## src/rtl/param_demux_pkg.sv

```systemverilog
// Shared types and default sizing for the parameterised one-to-N demultiplexer.
// The optional drop counter is enabled by defining PARAM_DEMUX_STATS_EN.
package param_demux_pkg;

    typedef enum logic {
        SLOT_EMPTY = 1'b0,
        SLOT_FULL  = 1'b1
    } slot_state_t;

    localparam int DEFAULT_INPUT_WIDTH    = 32;
    localparam int DEFAULT_SELECTOR_WIDTH = 2;
    localparam int DEFAULT_SIGNAL_COUNT   = 4;
    localparam int DROP_COUNT_WIDTH       = 16;

endpackage

```

## src/rtl/demux_slot.sv

```systemverilog
// One-entry output slot of the demultiplexer: loads a word, holds it while the
// consumer stalls, and drains on valid && ready. A load may coincide with a drain.
module demux_slot
    import param_demux_pkg::*;
#(
    parameter int WIDTH = DEFAULT_INPUT_WIDTH
) (
    input  logic             clk,
    input  logic             rst,
    input  logic             load,
    input  logic [WIDTH-1:0] load_data,
    input  logic             ready,
    output logic [WIDTH-1:0] data,
    output logic             valid
);

    slot_state_t      state_reg;
    slot_state_t      state_next;
    logic [WIDTH-1:0] data_reg;

    always_ff @(posedge clk or posedge rst) begin
        if (rst) begin
            state_reg <= SLOT_EMPTY;
        end else begin
            state_reg <= state_next;
        end
    end

    // The parent only asserts load when the slot is empty or draining this cycle.
    always_comb begin
        state_next = state_reg;
        case (state_reg)
            SLOT_EMPTY: if (load)           state_next = SLOT_FULL;
            SLOT_FULL:  if (!load && ready) state_next = SLOT_EMPTY;
            default:                        state_next = SLOT_EMPTY;
        endcase
    end

    always_ff @(posedge clk or posedge rst) begin
        if (rst) begin
            data_reg <= '0;
        end else if (load) begin
            data_reg <= load_data;
        end
    end

    assign data  = data_reg;
    assign valid = (state_reg == SLOT_FULL);

endmodule

```

## src/rtl/dut_param_demux.sv

```systemverilog
// Fixed 32-bit, 4-channel wrapper with flat per-channel ports for external test harnesses.
// PARAM_DEMUX_STATS_EN exposes drop_count_o.
module dut_param_demux
    import param_demux_pkg::*;
(
    input  logic        clk_i,
    input  logic        rst_i,
    input  logic [31:0] data_i,
    input  logic [1:0]  sel_i,
    input  logic        valid_i,
    output logic        ready_o,
    output logic [31:0] out1,
    output logic [31:0] out2,
    output logic [31:0] out3,
    output logic [31:0] out4,
    output logic [3:0]  valid_o,
    input  logic [3:0]  ready_i,
    output logic        err_o
`ifdef PARAM_DEMUX_STATS_EN
    ,
    output logic [DROP_COUNT_WIDTH-1:0] drop_count_o
`endif
);

    logic [31:0] outputs [4];

    param_demux #(
        .INPUT_WIDTH    (32),
        .SELECTOR_WIDTH (2),
        .SIGNAL_COUNT   (4)
    ) u_demux (
        .clk_i   (clk_i),
        .rst_i   (rst_i),
        .data_i  (data_i),
        .sel_i   (sel_i),
        .valid_i (valid_i),
        .ready_o (ready_o),
        .outputs (outputs),
        .valid_o (valid_o),
        .ready_i (ready_i),
        .err_o   (err_o)
`ifdef PARAM_DEMUX_STATS_EN
        ,
        .drop_count_o (drop_count_o)
`endif
    );

    assign out1 = outputs[0];
    assign out2 = outputs[1];
    assign out3 = outputs[2];
    assign out4 = outputs[3];

endmodule

```

## src/rtl/param_demux.sv

```systemverilog
// Routes each inbound word to one of SIGNAL_COUNT independent one-entry slots.
// Out-of-range selectors are dropped with an err_o pulse; PARAM_DEMUX_STATS_EN adds drop_count_o.
module param_demux
    import param_demux_pkg::*;
#(
    parameter int INPUT_WIDTH    = DEFAULT_INPUT_WIDTH,
    parameter int SELECTOR_WIDTH = DEFAULT_SELECTOR_WIDTH,
    parameter int SIGNAL_COUNT   = DEFAULT_SIGNAL_COUNT
) (
    input  logic                      clk_i,
    input  logic                      rst_i,
    input  logic [INPUT_WIDTH-1:0]    data_i,
    input  logic [SELECTOR_WIDTH-1:0] sel_i,
    input  logic                      valid_i,
    output logic                      ready_o,
    output logic [INPUT_WIDTH-1:0]    outputs [SIGNAL_COUNT],
    output logic [SIGNAL_COUNT-1:0]   valid_o,
    input  logic [SIGNAL_COUNT-1:0]   ready_i,
    output logic                      err_o
`ifdef PARAM_DEMUX_STATS_EN
    ,
    output logic [DROP_COUNT_WIDTH-1:0] drop_count_o
`endif
);

    // One extra bit so SIGNAL_COUNT == 2**SELECTOR_WIDTH is representable.
    localparam logic [SELECTOR_WIDTH:0] COUNT_EXT = (SELECTOR_WIDTH + 1)'(SIGNAL_COUNT);

    logic                    in_range;
    logic                    accept;
    logic                    err_reg;
    logic [SIGNAL_COUNT-1:0] sel_match;
    logic [SIGNAL_COUNT-1:0] slot_room;
    logic [SIGNAL_COUNT-1:0] load;

    assign in_range = ({1'b0, sel_i} < COUNT_EXT);

    generate
        for (genvar gi = 0; gi < SIGNAL_COUNT; gi++) begin : g_slot
            assign sel_match[gi] = (sel_i == SELECTOR_WIDTH'(gi));
            assign slot_room[gi] = !valid_o[gi] || ready_i[gi];
            assign load[gi]      = valid_i && sel_match[gi] && slot_room[gi];

            demux_slot #(
                .WIDTH (INPUT_WIDTH)
            ) u_slot (
                .clk       (clk_i),
                .rst       (rst_i),
                .load      (load[gi]),
                .load_data (data_i),
                .ready     (ready_i[gi]),
                .data      (outputs[gi]),
                .valid     (valid_o[gi])
            );
        end
    endgenerate

    // Depends only on sel_i, slot state and ready_i, never on valid_i.
    assign ready_o = !in_range || |(sel_match & slot_room);
    assign accept  = valid_i && ready_o;

    always_ff @(posedge clk_i or posedge rst_i) begin
        if (rst_i) begin
            err_reg <= 1'b0;
        end else begin
            err_reg <= accept && !in_range;
        end
    end

    assign err_o = err_reg;

`ifdef PARAM_DEMUX_STATS_EN
    logic [DROP_COUNT_WIDTH-1:0] drop_count_reg;

    always_ff @(posedge clk_i or posedge rst_i) begin
        if (rst_i) begin
            drop_count_reg <= '0;
        end else if (accept && !in_range && (drop_count_reg != '1)) begin
            drop_count_reg <= drop_count_reg + 1'b1;
        end
    end

    assign drop_count_o = drop_count_reg;
`endif

endmodule

```

## config.mk

```make
export PLATFORM = asap7
export DESIGN_NAME = dut_param_demux
export DESIGN_NICKNAME = d
export VERILOG_FILES = /design/src/rtl/param_demux_pkg.sv /design/src/rtl/demux_slot.sv /design/src/rtl/dut_param_demux.sv /design/src/rtl/param_demux.sv
export SDC_FILE = /design/constraint.sdc
export NUM_CORES = 1
export LEC_CHECK = 0
export BUFFER_PORTS_ARGS = -buffer_cell BUFx2_ASAP7_75t_R
export CORE_ASPECT_RATIO = 1.1
export CORE_UTILIZATION = 34
export CORNER = WC
export DETAILED_ROUTE_END_ITERATION = 7
export GPL_ROUTABILITY_DRIVEN = 0
export GPL_TIMING_DRIVEN = 0
export PLACE_DENSITY = 0.54
export RECOVER_POWER = 50
export SLEW_MARGIN = 20
export SYNTH_ARGS = -nofsm -noshare
export SYNTH_HDL_FRONTEND = slang
export SYNTH_HIERARCHICAL = 1
export SYNTH_MINIMUM_KEEP_SIZE = 0
export SYNTH_SLANG_ARGS = --single-unit
```

## constraint.sdc

```tcl
# times in ps, capacitances in fF
create_clock -name clk_i -period 460 [get_ports clk_i]
set_input_delay 46 -clock clk_i [delete_from_list [all_inputs] [get_ports clk_i]]
set_output_delay 46 -clock clk_i [all_outputs]
set_load 10 [all_outputs]
```

== After elaboration in Yosys (flattened, before gate mapping) ==
Index checks and enable logic that the tools add are counted.

* Input bits: 41
* Output and inout port bits: 134
* Bits in read-only memories: 0
* Memories: 0
* Memory bits (writable): 0
* Latch bits: 0
* Bits in registers: 132
* Word-level logic and storage cells: 54

* Multiplexer cells: 12
* Equal/unequal tests: 3
* $mul: 0
* Order comparisons: 0
* Bitwise operators: 5
* Reductions and logical operators: 26
* $add $sub $neg: 0
* Div/mod/pow operators: 0
* Shift operators: 0

{| class="wikitable"
|+ Operators by type and width
! cell !! count
|-
| $logic_and A1 B1 Y1 || 12
|-
| $logic_not A1 Y1 || 8
|-
| $mux W1 || 8
|-
| $pmux W1 S2 || 4
|-
| $and A4 B4 Y4 || 1
|-
| $eq A2 B2 Y1 const B || 2
|-
| $logic_or A1 B1 Y1 || 4
|-
| $not A1 Y1 || 4
|-
| $reduce_or A4 Y1 || 1
|-
| $eq A2 B1 Y1 const B || 1
|-
| $logic_not A2 Y1 || 1
|}

== Depth between registers and ports, before layout ==
Gate-level depths: netlist of run 1.

* Depth after elaboration: 7
* Depth in mapped cells: 8
* Mapped depth without buffers: 6

== By module ==
Netlist of run 1, hierarchy kept.

{| class="wikitable"
|+ Modules (own cells, without submodules)
! module !! times used !! area an instance (um2) !! cells each !! seq. area each (um2)
|-
| demux_slot || 4 || 22.774 || 173 || 12.510
|-
| param_demux || 1 || 1.327 || 17 || 0.000
|}

== Worst setup path after synthesis of run 1 ==
No wires, ideal clock.

* Kind: register -> register
* Start: register u_demux.g_slot[1].u_slot.state_reg
* End: register u_demux.g_slot[1].u_slot.data_reg[10]
* Clock period less this slack: 433.5 ps
* Arrival: 398.0 ps
* Setup time: 35.5 ps
* Data required time: 424.5 ps
* Path buffers: 2
* Setup slack: 26.5 ps
* Cell stages (with the launch flop): 9
* Cells stage by stage: DFFASRHQNx1 INVx1 INVx1 OA211x2 AND2x2 BUFx12f BUFx12f NAND2x1 OA21x2

* Word-level cells in the longest chain between the ends: 3

{| class="wikitable"
|+ Ends and longest elaborated chain
! what !! line !! source
|-
| start: declaration || demux_slot.sv:17 || <nowiki>slot_state_t state_reg;</nowiki>
|-
| start signal: assignment || demux_slot.sv:25 || <nowiki>state_reg <= state_next;</nowiki>
|-
| $logic_not A1 Y1 || param_demux.sv:41 || <nowiki>assign slot_room[gi] = !valid_o[gi] || ready_i[gi];</nowiki>
|-
| $logic_or A1 B1 Y1 || param_demux.sv:41 ||
|-
| $logic_and A1 B1 Y1 || param_demux.sv:42 || <nowiki>assign load[gi] = valid_i && sel_match[gi] && slot_room[gi];</nowiki>
|-
| net u_demux.load[1] || param_demux.sv:34 || <nowiki>logic [SIGNAL_COUNT-1:0] load;</nowiki>
|-
| end signal: assignment || demux_slot.sv:43 || <nowiki>data_reg <= load_data;</nowiki>
|-
| end: declaration || demux_slot.sv:19 || <nowiki>logic [WIDTH-1:0] data_reg;</nowiki>
|}

The timed path passes the listed nets, and every way through them passes these cells.
A chain may end at the register's enable or synchronous reset.

== Final worst setup path of run 1 ==
* Start: register u_demux.g_slot[3].u_slot.state_reg
* End: output port ready_o

* Word-level cells in the longest chain between the ends: 4

{| class="wikitable"
|+ Ends and longest elaborated chain
! what !! line !! source
|-
| start: declaration || demux_slot.sv:17 ||
|-
| start signal: assignment || demux_slot.sv:25 ||
|-
| $logic_not A1 Y1 || param_demux.sv:41 ||
|-
| $logic_or A1 B1 Y1 || param_demux.sv:41 ||
|-
| $and A4 B4 Y4 || param_demux.sv:59 || <nowiki>assign ready_o = !in_range || |(sel_match & slot_room);</nowiki>
|-
| $reduce_or A4 Y1 || param_demux.sv:59 ||
|-
| end: declaration || dut_param_demux.sv:11 || <nowiki>output logic ready_o,</nowiki>
|}

Every way passes these cells.

==> flow_summary.toml, run 1 <==
[cts]
cts_num_sinks = 132
clockBufferDepth = 2
root_buffer = "BUFx4"
cts_buffers = 17
cts_htree_levels = 4
clk_pin_slew_ps = 22
cts_tree = "built"
insertion_delay_ps = 123

[critical_path]
cp.depth = 5
startpoint = "u_demux/g_slot[3].u_slot/valid"
crit_buf_inv = 3
critical_path_class = "flip-flop to primary output"
r2r_setup_slack_ps = 49
start_kind = "flip-flop"
critPathRequiredTime_ps = 414
worstRegToRegCells = 8
end_kind = "primary output"
rr_endpoint = "u_demux/g_slot[1].u_slot/data[5]"
critPathTopFamily = "flip-flops"
max_stage_delay_ps = 95
cp_slowest_cell = "DFFASRHQNx1"
cp.arrival_ps = 411
cp-endpoint = "ready_o"
worstPathMaxFanout = 2
crit_chain = "INVx2 > INVx1 > OA211x2 > OR4x2 > BUFx6f"
reg2reg_from = "u_demux/g_slot[1].u_slot/valid"

[layout]
final_util = 0.4720
nNetsFinal = 1160
diodes = 0
drive_above_1_share = 0.4103
layout_common_cells = "274 x BUFx2, 270 x INVx1, 132 x DFFASRHQNx1, 132 x TIEHIx1"
final_common_cell = "BUFx2"
largest_register_ffs = 128
nFillCells = 1497
area_growth_pct = 36.03

[yosys]
synth_top_cell_area_share = 0.5414
ys_ff_latch = 132
synth_largest_area_cell = "DFFASRHQNx1"
synthCells = 709
yosysWarnings = 37
synth_cell_types = 14
synthesis.area_um2 = 92.42
ys_seq_area_frac = 0.5414
syn_area_per_cell_um2 = 0.1304
synth_area_leaders = "DFFASRHQNx1 54%, OA21x2 14%, INVx1 13%, NAND2x1 12%, BUFx12f 3.4%"

[sta]
hold_viol_final = 0
rsz0062_at_grt = "true"
finalMaxSlewViolations = 0
fin_ws_ps = 2.925
tightest_slew_ps = 167.7
setup-violations-final = 0
fin_crit_ps = 457.1
fin_crit_sh = 0.9936
finClkSkew_ps = 7.446
relSlewSlack = 0.4760
fmax_ghz = 2.188
fin_setup_tns_ps = 0

[floorplanning]
start_util = 0.3470
dieArea_um2 = 341.9
rows = 63
fp.dieH_um = 19.29
fp.dieW_um = 17.72
core_um2 = 266.4
io_pins = 175

[routing]
drt_wl_total_um = 2265
drc = 0
drt_first_pass_iters = 4
first_iter_violations = 92
via_count = 6782
detail_route.wl_per_cell_um = 1.802
antenna_left = 0
via_per_inst = 5.395

[power_and_ir_drop]
power.density_nw_per_um2 = 7924
irDropWorstVdd_uv = 3743
leakage_uw = 1.226

[global_routing]
grtUsageTotal = 0.08156
grt_pass1_wl_um = 3444
grt_pass1_vias = 6414
grt.overflow.total = 0
grt_max_degree = 17

[min_path]
hold_depth = 5
hold_path.class = "primary input to flip-flop"

[placed_design]
place_hpwl_um = 1651
io_buffers = 173
post-place-ws_ps = 88.72

[flow_run]
maxCapViolations = 0

[outcome]
outcome = "completed"
==> Yosys cell counts <==
library cell	n
AND2x2	4
AO21x1	4
BUFx12f	12
BUFx2	1
BUFx3	16
DFFASRHQNx1	132
INVx1	273
INVx2	1
NAND2x1	128
OA211x2	4
OA21x2	128
OR4x2	1
TIEHIx1	4
TIELOx1	1
==> timing repair <==
action,in CTS,in global routing
setup endpoints to repair,1,1
setup buffers,4,0
pin swaps,2,2
hold buffers,64,13
hold endpoints to repair,210,18
gates resized for setup,6,0
==> cells by family after synthesis <==
| family | Yosys count | share of synthesized area |
|---|---|---|
| buffers and inverters | 303 | 0.1798 |
| AO/OA/AOI/OAI | 136 | 0.1502 |
| AND/OR/NAND/NOR | 133 | 0.1262 |
| flip-flops | 132 | 0.5414 |
| other | 5 | 0.002366 |
==> where the power goes <==
part           total (µW)  switching, µW  leakage, µW  internal, µW
clock                 268            107       0.0989           161
combinational         408            290        0.781           117
sequential            320           13.7        0.346           306
==> worst reg2reg max path, stage delays in order (launching register included) <==
cell         delay (ps)
DFFASRHQNx1          94
INVx2                20
INVx1                13
OA211x2              49
AND2x2               34
BUFx2                61
BUFx12f              51
NAND2x1              24
OA21x2               33
==> layer usage <==
layer,up-vias,GRT usage,routed length [µm]
M1,2658,-,-
M2,3681,0.1800,925
M3,339,0.1613,1064
M4,104,0.03215,181
M5,0,0.02735,94
M6,0,0,0
M7,-,0,0
==> how the worst min path moves through the flow <==
stage	from	slack [ps]	to
floorplan	ready_i[0]	61	u_demux/g_slot[0].u_slot/valid
global placement	ready_i[2]	88	u_demux/g_slot[2].u_slot/valid
detailed placement	rst_i	78	u_demux/g_slot[2].u_slot/valid
CTS	data_i[25]	0.07	u_demux/g_slot[0].u_slot/data[25]
global route	data_i[16]	0.2	u_demux/g_slot[3].u_slot/data[16]
finish	data_i[31]	4	u_demux/g_slot[0].u_slot/data[31]
==> final cells by class <==
class | count | area (µm²) | area share
clock buffer | 25 | 4.520 | 0.03595
timing repair buffer | 263 | 19.25 | 0.1531
tap | 126 | 3.674 | 0.02922
buffer | 29 | 4.330 | 0.03444
clock inverter | 6 | 0.5103 | 0.004059
sequential | 132 | 50.04 | 0.3980
tie | 133 | 5.817 | 0.04627
inverter | 274 | 12.04 | 0.09579
multi-input combinational | 269 | 25.54 | 0.2032
==> per-stage QoR <==
stage | total power, µW | hold slack, ps | area, µm² | instances
floorplan | 642.4 | 61.20 | 98.02 | 837
global placement | 725.2 | 87.62 | 114.3 | 1136
detailed placement | 728.6 | 77.69 | 116.0 | 1145
CTS | 1006 | 0.06797 | 126.1 | 1244
global route | 1027 | 0.1711 | 125.7 | 1257
finish | 996.2 | 4.485 | 125.7 | 1257
No activity file was read; power rests on OpenSTA's default activity.
==> inputs of run 2 (changes only) <==
- SYNTH_HIERARCHICAL: 1 -> not set
- SYNTH_MINIMUM_KEEP_SIZE: 0 -> not set
==> run 2 against run 1 <==
Compared with the run above: the flow now finishes with violations (max-slew violations); die area fell by 2.2%; flip-flop and latch count did not move; largest power group unchanged; critical endpoint unchanged; highest routed layer unchanged; clock power fell by 3%.
==> flow_summary.toml, run 2 <==
[outcome]
outcome = "finished with violations"
violations = "max-slew violations"

[global_routing]
grt_pass1_wl_um = 3950
grtUsageTotal = 0.09601
grt_max_degree = 46
grt_pass1_vias = 7087
grt.overflow.total = 0

[routing]
drt_wl_total_um = 2625
via_count = 7583
drc = 0
drt_first_pass_iters = 4
antenna_left = 0
first_iter_violations = 152
via_per_inst = 6.605
detail_route.wl_per_cell_um = 2.287

[sta]
fin_crit_sh = 0.9690
rsz0062_at_grt = "false"
fmax_ghz = 2.243
relSlewSlack = -0.009903
fin_crit_ps = 445.7
tightest_slew_ps = 323.2
setup-violations-final = 0
finalMaxSlewViolations = 22
hold_viol_final = 0
finClkSkew_ps = 7.509

[yosys]
ys_ff_latch = 132
yosysWarnings = 1
ys_async_sr_fraction = 1.000
yosysMostFrequentCell = "INVx1"
ys.flop_type = "DFFASRHQNx1"
synth_common_cells = "135 x INVx1, 132 x DFFASRHQNx1, 129 x OA21x2"
synthCells = 611
synth_area_leaders = "DFFASRHQNx1 55%, OA21x2 15%, OR5x1 8.3%, INVx1 6.5%, OR4x1 3.6%"
syn_area_per_cell_um2 = 0.1476
synth_cell_types = 23
synth_top_cell_area_share = 0.5549
synth_largest_area_cell = "DFFASRHQNx1"
synthesis.area_um2 = 90.18
ys_seq_area_frac = 0.5549

[critical_path]
crit_chain = "OR2x6 > OA211x2 > AO21x1 > BUFx6f"
max_stage_delay_ps = 97
critPathRequiredTime_ps = 414
cp.arrival_ps = 400
end_kind = "primary output"
start_kind = "flip-flop"
worstPathMaxFanout = 6
critical_path_class = "flip-flop to primary output"
cp_slowest_cell = "DFFASRHQNx1"

[floorplanning]
dieArea_um2 = 334.4
start_util = 0.3476
rows = 62
fp.dieH_um = 19.08
core_um2 = 259.4
io_pins = 175
fp.dieW_um = 17.53

[layout]
nNetsFinal = 1053
final_common_cell = "BUFx2"
area_growth_pct = 35.76
final_util = 0.4719
drive_above_1_share = 0.4707
diodes = 0
layout_common_cells = "300 x BUFx2, 135 x INVx1, 132 x DFFASRHQNx1, 132 x TIEHIx1, 129 x OA21x2"
final_cell_area_um2 = 122.4
final_cells = 1148
largest_register_ffs = 128

[power_and_ir_drop]
power.density_nw_per_um2 = 8295
irDropWorstVdd_uv = 3422
leakage_uw = 1.134

[cts]
clk_pin_slew_ps = 22
cts_buffers = 17
cts_tree = "built"
cts_num_sinks = 132
insertion_delay_ps = 125
clockBufferDepth = 2
cts_htree_levels = 4
root_buffer = "BUFx4"

[min_path]
hold_path.class = "primary input to flip-flop"

[placed_design]
dp_cells = 1042
io_buffers = 173
place_hpwl_um = 1886
dpl_cell_area_um2 = 113.4

[flow_run]
maxCapViolations = 0
-- run 2: changes by cell type in the layout (fill, tap and decap cells not counted), sizes merged, moves of 3 or more --
cell   delta
INV     -132
NAND2   -126
OR5      +64
OR4      +31
AO21     +29
BUF      +16
AND2      -4
OR2       +4
AND4      +3
NOR2      +3
OA211     -3
-- run 2: per-layer routing --
layer	GRT usage	wire length (µm)	vias up	share of wire
M7	0	0	-	0
M2	0.2173	989	4234	0.38
M6	0	0	0	0
M1	-	-	2748	-
M5	0.02790	92	0	0.035
M4	0.03467	268	111	0.10
M3	0.1914	1275	490	0.49
-- run 2: cells by family after synthesis --
kind of cell,after synthesis,share of synthesized area
and+or+nand+nor,111,0.1369
AOI/OAI and AO/OA,167,0.1845
DFF,132,0.5549
buffers and inverters,199,0.1227
other,2,0.0009701
-- run 2: critical path: cells and delay by family, from the launching register on --
family | cells | cell delay (ps)
compound gates | 2 | 88
simple gates | 1 | 51
buf+inv | 1 | 36
flops | 1 | 97
-- run 2: through the flow --
| step | setup WS [ps] | total power [µW] | setup TNS [ps] | hold slack, ps |
|---|---|---|---|---|
| after floorplan | 114.4 | 666.0 | 0 | 60.85 |
| after global placement | -28.84 | 755.1 | -2219 | 92.65 |
| after detailed placement | 91.05 | 757.0 | 0 | 61.73 |
| after CTS | 4.467 | 1024 | 0 | 6.291 |
| after global routing | 0.3924 | 1045 | 0 | 2.663 |
| final | 14.26 | 1016 | 0 | 7.686 |
-- run 2: worst paths after layout --
path                       slack [ps]                              from  cells after the start                           endpoint
hold reg to reg                   105  u_demux.g_slot[0].u_slot.data[4]                      2   u_demux.g_slot[0].u_slot.data[4]
max in group asynchronous         106                             rst_i                      6  u_demux.g_slot[2].u_slot.data[21]
setup / recovery                   14    u_demux.g_slot[3].u_slot.valid                      4                            ready_o
setup reg to reg                   89    u_demux.g_slot[2].u_slot.valid                      4   u_demux.g_slot[2].u_slot.data[2]
hold / removal                      8                           valid_i                      3     u_demux.g_slot[0].u_slot.valid
min in group asynchronous          15                             rst_i                      5   u_demux.g_slot[3].u_slot.data[6]
-- run 2: final cells by class --
type / instances / area (µm²)
fillers: 1490 / 137.0
flip-flops and latches: 132 / 50.04
multi-input cells: 278 / 28.99
repair buffers: 252 / 18.44
inverters: 138 / 6.094
tie cells: 133 / 5.817
plain buffers: 60 / 4.622
clock buffers: 21 / 3.893
well taps: 124 / 3.616
clock inverters: 10 / 0.9185
-- run 2: where the power goes --
part / internal [µW] / total, µW / switching, µW
registers: 310 / 325 / 14.5
clock network: 145 / 259 / 114
logic: 127 / 432 / 303
total: 583 / 1020 / 432
-- run 2: timing repair --
action / in CTS / in global routing
gates cloned: 0 / 0
resized for setup: 4 / 0
endpoints found under the hold margin: 145 / 0
hold buffers: 71 / 0
setup buffers: 2 / 3
pin swaps: 0 / 1
setup endpoints to repair: 1 / 1
==> inputs of run 3 (changes only) <==
- BUFFER_PORTS_ARGS: -buffer_cell BUFx2_ASAP7_75t_R -> -buffer_cell BUFx3_ASAP7_75t_R
- CORE_UTILIZATION: 34 -> 50
- PLACE_DENSITY: 0.54 -> 0.74
==> run 3 against run 2 <==
Compared with the run above: the run now ends clean; setup slack worse by 4.2 ps; clock skew is 0.54 ps lower; hold slack better by 4.5 ps; critical endpoint unchanged; largest cell class unchanged.
==> flow_summary.toml, run 3 (synthesized netlist as in run 2, its figures left out) <==
[outcome]
outcome = "completed"

[global_routing]
grt_max_degree = 45
grt_pass1_vias = 7165
grt.overflow.total = 0
grt_pass1_wl_um = 3793
grtUsageTotal = 0.1268

[floorplanning]
fp.dieH_um = 16.08
dieArea_um2 = 238.1
rows = 51
fp.dieW_um = 14.80
io_pins = 175
core_um2 = 175.5
start_util = 0.5139

[placed_design]
place_hpwl_um = 1809
dpl_cell_area_um2 = 115.2
io_buffers = 173

[critical_path]
crit_chain = "OR3x1 > OA211x2 > AO21x1 > BUFx6f"
cp_slowest_cell = "DFFASRHQNx1"
max_stage_delay_ps = 104
worstPathMaxFanout = 3
cp.arrival_ps = 404
critPathTopFamily = "flip-flops"
crit_buf_inv = 1
end_kind = "primary output"
critPathRequiredTime_ps = 414
startpoint = "u_demux.g_slot[1].u_slot.valid"
critical_path_class = "flip-flop to primary output"
reg2reg_from = "u_demux.g_slot[1].u_slot.valid"
start_kind = "flip-flop"

[layout]
multi_input_area_um2 = 29.01
largest_register_ffs = 128
final_common_cell = "BUFx3"
nFillCells = 927
drive_above_1_share = 0.4701
diodes = 0
layout_common_cells = "186 x BUFx3, 135 x INVx1, 132 x DFFASRHQNx1, 132 x TIEHIx1, 129 x OA21x2"
nNetsFinal = 1051
final_cell_area_um2 = 124.4
seq_area_um2 = 50.04
area_growth_pct = 37.93
final_util = 0.7088

[sta]
whs_ps = 12.19
finalMaxSlewViolations = 0
relSlewSlack = 0.07066
hold_viol_final = 0
fmax_ghz = 2.223
setup-violations-final = 0
rsz0062_at_grt = "true"
fin_crit_ps = 449.9
fin_crit_sh = 0.9781
finClkSkew_ps = 6.973
tightest_slew_ps = 297.4

[routing]
wl_m2_um = 787
antenna_left = 0
detail_route.wl_per_cell_um = 2.211
top_layer = "M6"
via_per_inst = 6.916
drt_first_pass_iters = 4
drc = 0
dr_wl_m4_um = 346
first_iter_violations = 206
wl_m3_um = 1241
drt_wl_total_um = 2478
via_count = 7753

[cts]
cts_htree_levels = 4
clockBufferDepth = 2
root_buffer = "BUFx4"
cts_tree = "built"
cts_num_sinks = 132
clk_pin_slew_ps = 21
insertion_delay_ps = 122
cts_buffers = 17

[power_and_ir_drop]
p_total_uw = 1048
leakage_uw = 1.221
power.density_nw_per_um2 = 8426
irDropWorstVdd_uv = 2696

[min_path]
hold_path.class = "primary input to flip-flop"
min_from = "ready_i[2]"

[flow_run]
maxCapViolations = 0
-- run 3: cell types whose count changed in the layout (fill, tap and decap cells not counted), sizes merged --
cell and delta:
INV -8, BUF +3
-- run 3: worst paths after layout --
path                                                           to  slack, ps  cells after the start
max in group asynchronous       u_demux.g_slot[0].u_slot.data[19]        147                      6
worst max register to register  u_demux.g_slot[1].u_slot.data[31]         84                      5
worst min-delay path               u_demux.g_slot[2].u_slot.valid         12                      5
min in group asynchronous        u_demux.g_slot[1].u_slot.data[6]         44                      5
worst max-delay path                                      ready_o         10                      4
worst min register to register   u_demux.g_slot[0].u_slot.data[5]        106                      2
-- run 3: per-layer routing --
| layer | global-route usage | up-vias |
|---|---|---|
| M1 | - | 2741 |
| M2 | 0.2805 | 4166 |
| M3 | 0.2601 | 728 |
| M4 | 0.04533 | 116 |
| M5 | 0.03636 | 2 |
| M6 | 0 | 0 |
| M7 | 0 | - |
-- run 3: timing repair --
| item | 4_1_cts | 5_1_grt |
|---|---|---|
| pin swaps | 0 | 1 |
| setup buffers | 1 | 1 |
| endpoints found under the setup margin | 1 | 1 |
| gates resized for setup | 2 | 1 |
| cloned | 0 | 0 |
| hold buffers | 71 | 1 |
| endpoints found under the hold margin | 162 | 2 |
-- run 3: power by group --
part / internal [µW] / switching, µW
sequential: 310 / 15.2
clock: 168 / 96.8
combinational: 149 / 307
-- run 3: worst register-to-register path, stage delays in order (launching register included) --
cell and delay, ps:
DFFASRHQNx1 97, BUFx2 39, OR2x2 28, AND4x1 79
BUFx3 59, OA21x2 40
-- run 3: layout make-up --
class                           instances  area share
Buffer                                 60     0.03751
Clock buffer                           26     0.03880
Clock inverter                          2    0.001289
Inverter                              138     0.04900
Multi-Input combinational cell        278      0.2333
Sequential cell                       132      0.4023
Tap cell                              102     0.02391
Tie cell                              133     0.04677
Timing Repair Buffer                  250      0.1672
-- run 3: through the flow --
stage | std cells | setup TNS (ps) | setup slack [ps]
after floorplan | 742 | 0 | 114.4
after CTS | 1119 | 0 | 1.021
after global placement | 1017 | 0 | 7.668
after detailed placement | 1020 | 0 | 112.9
after global routing | 1121 | -1.893 | -1.893
final | 1121 | 0 | 10.08
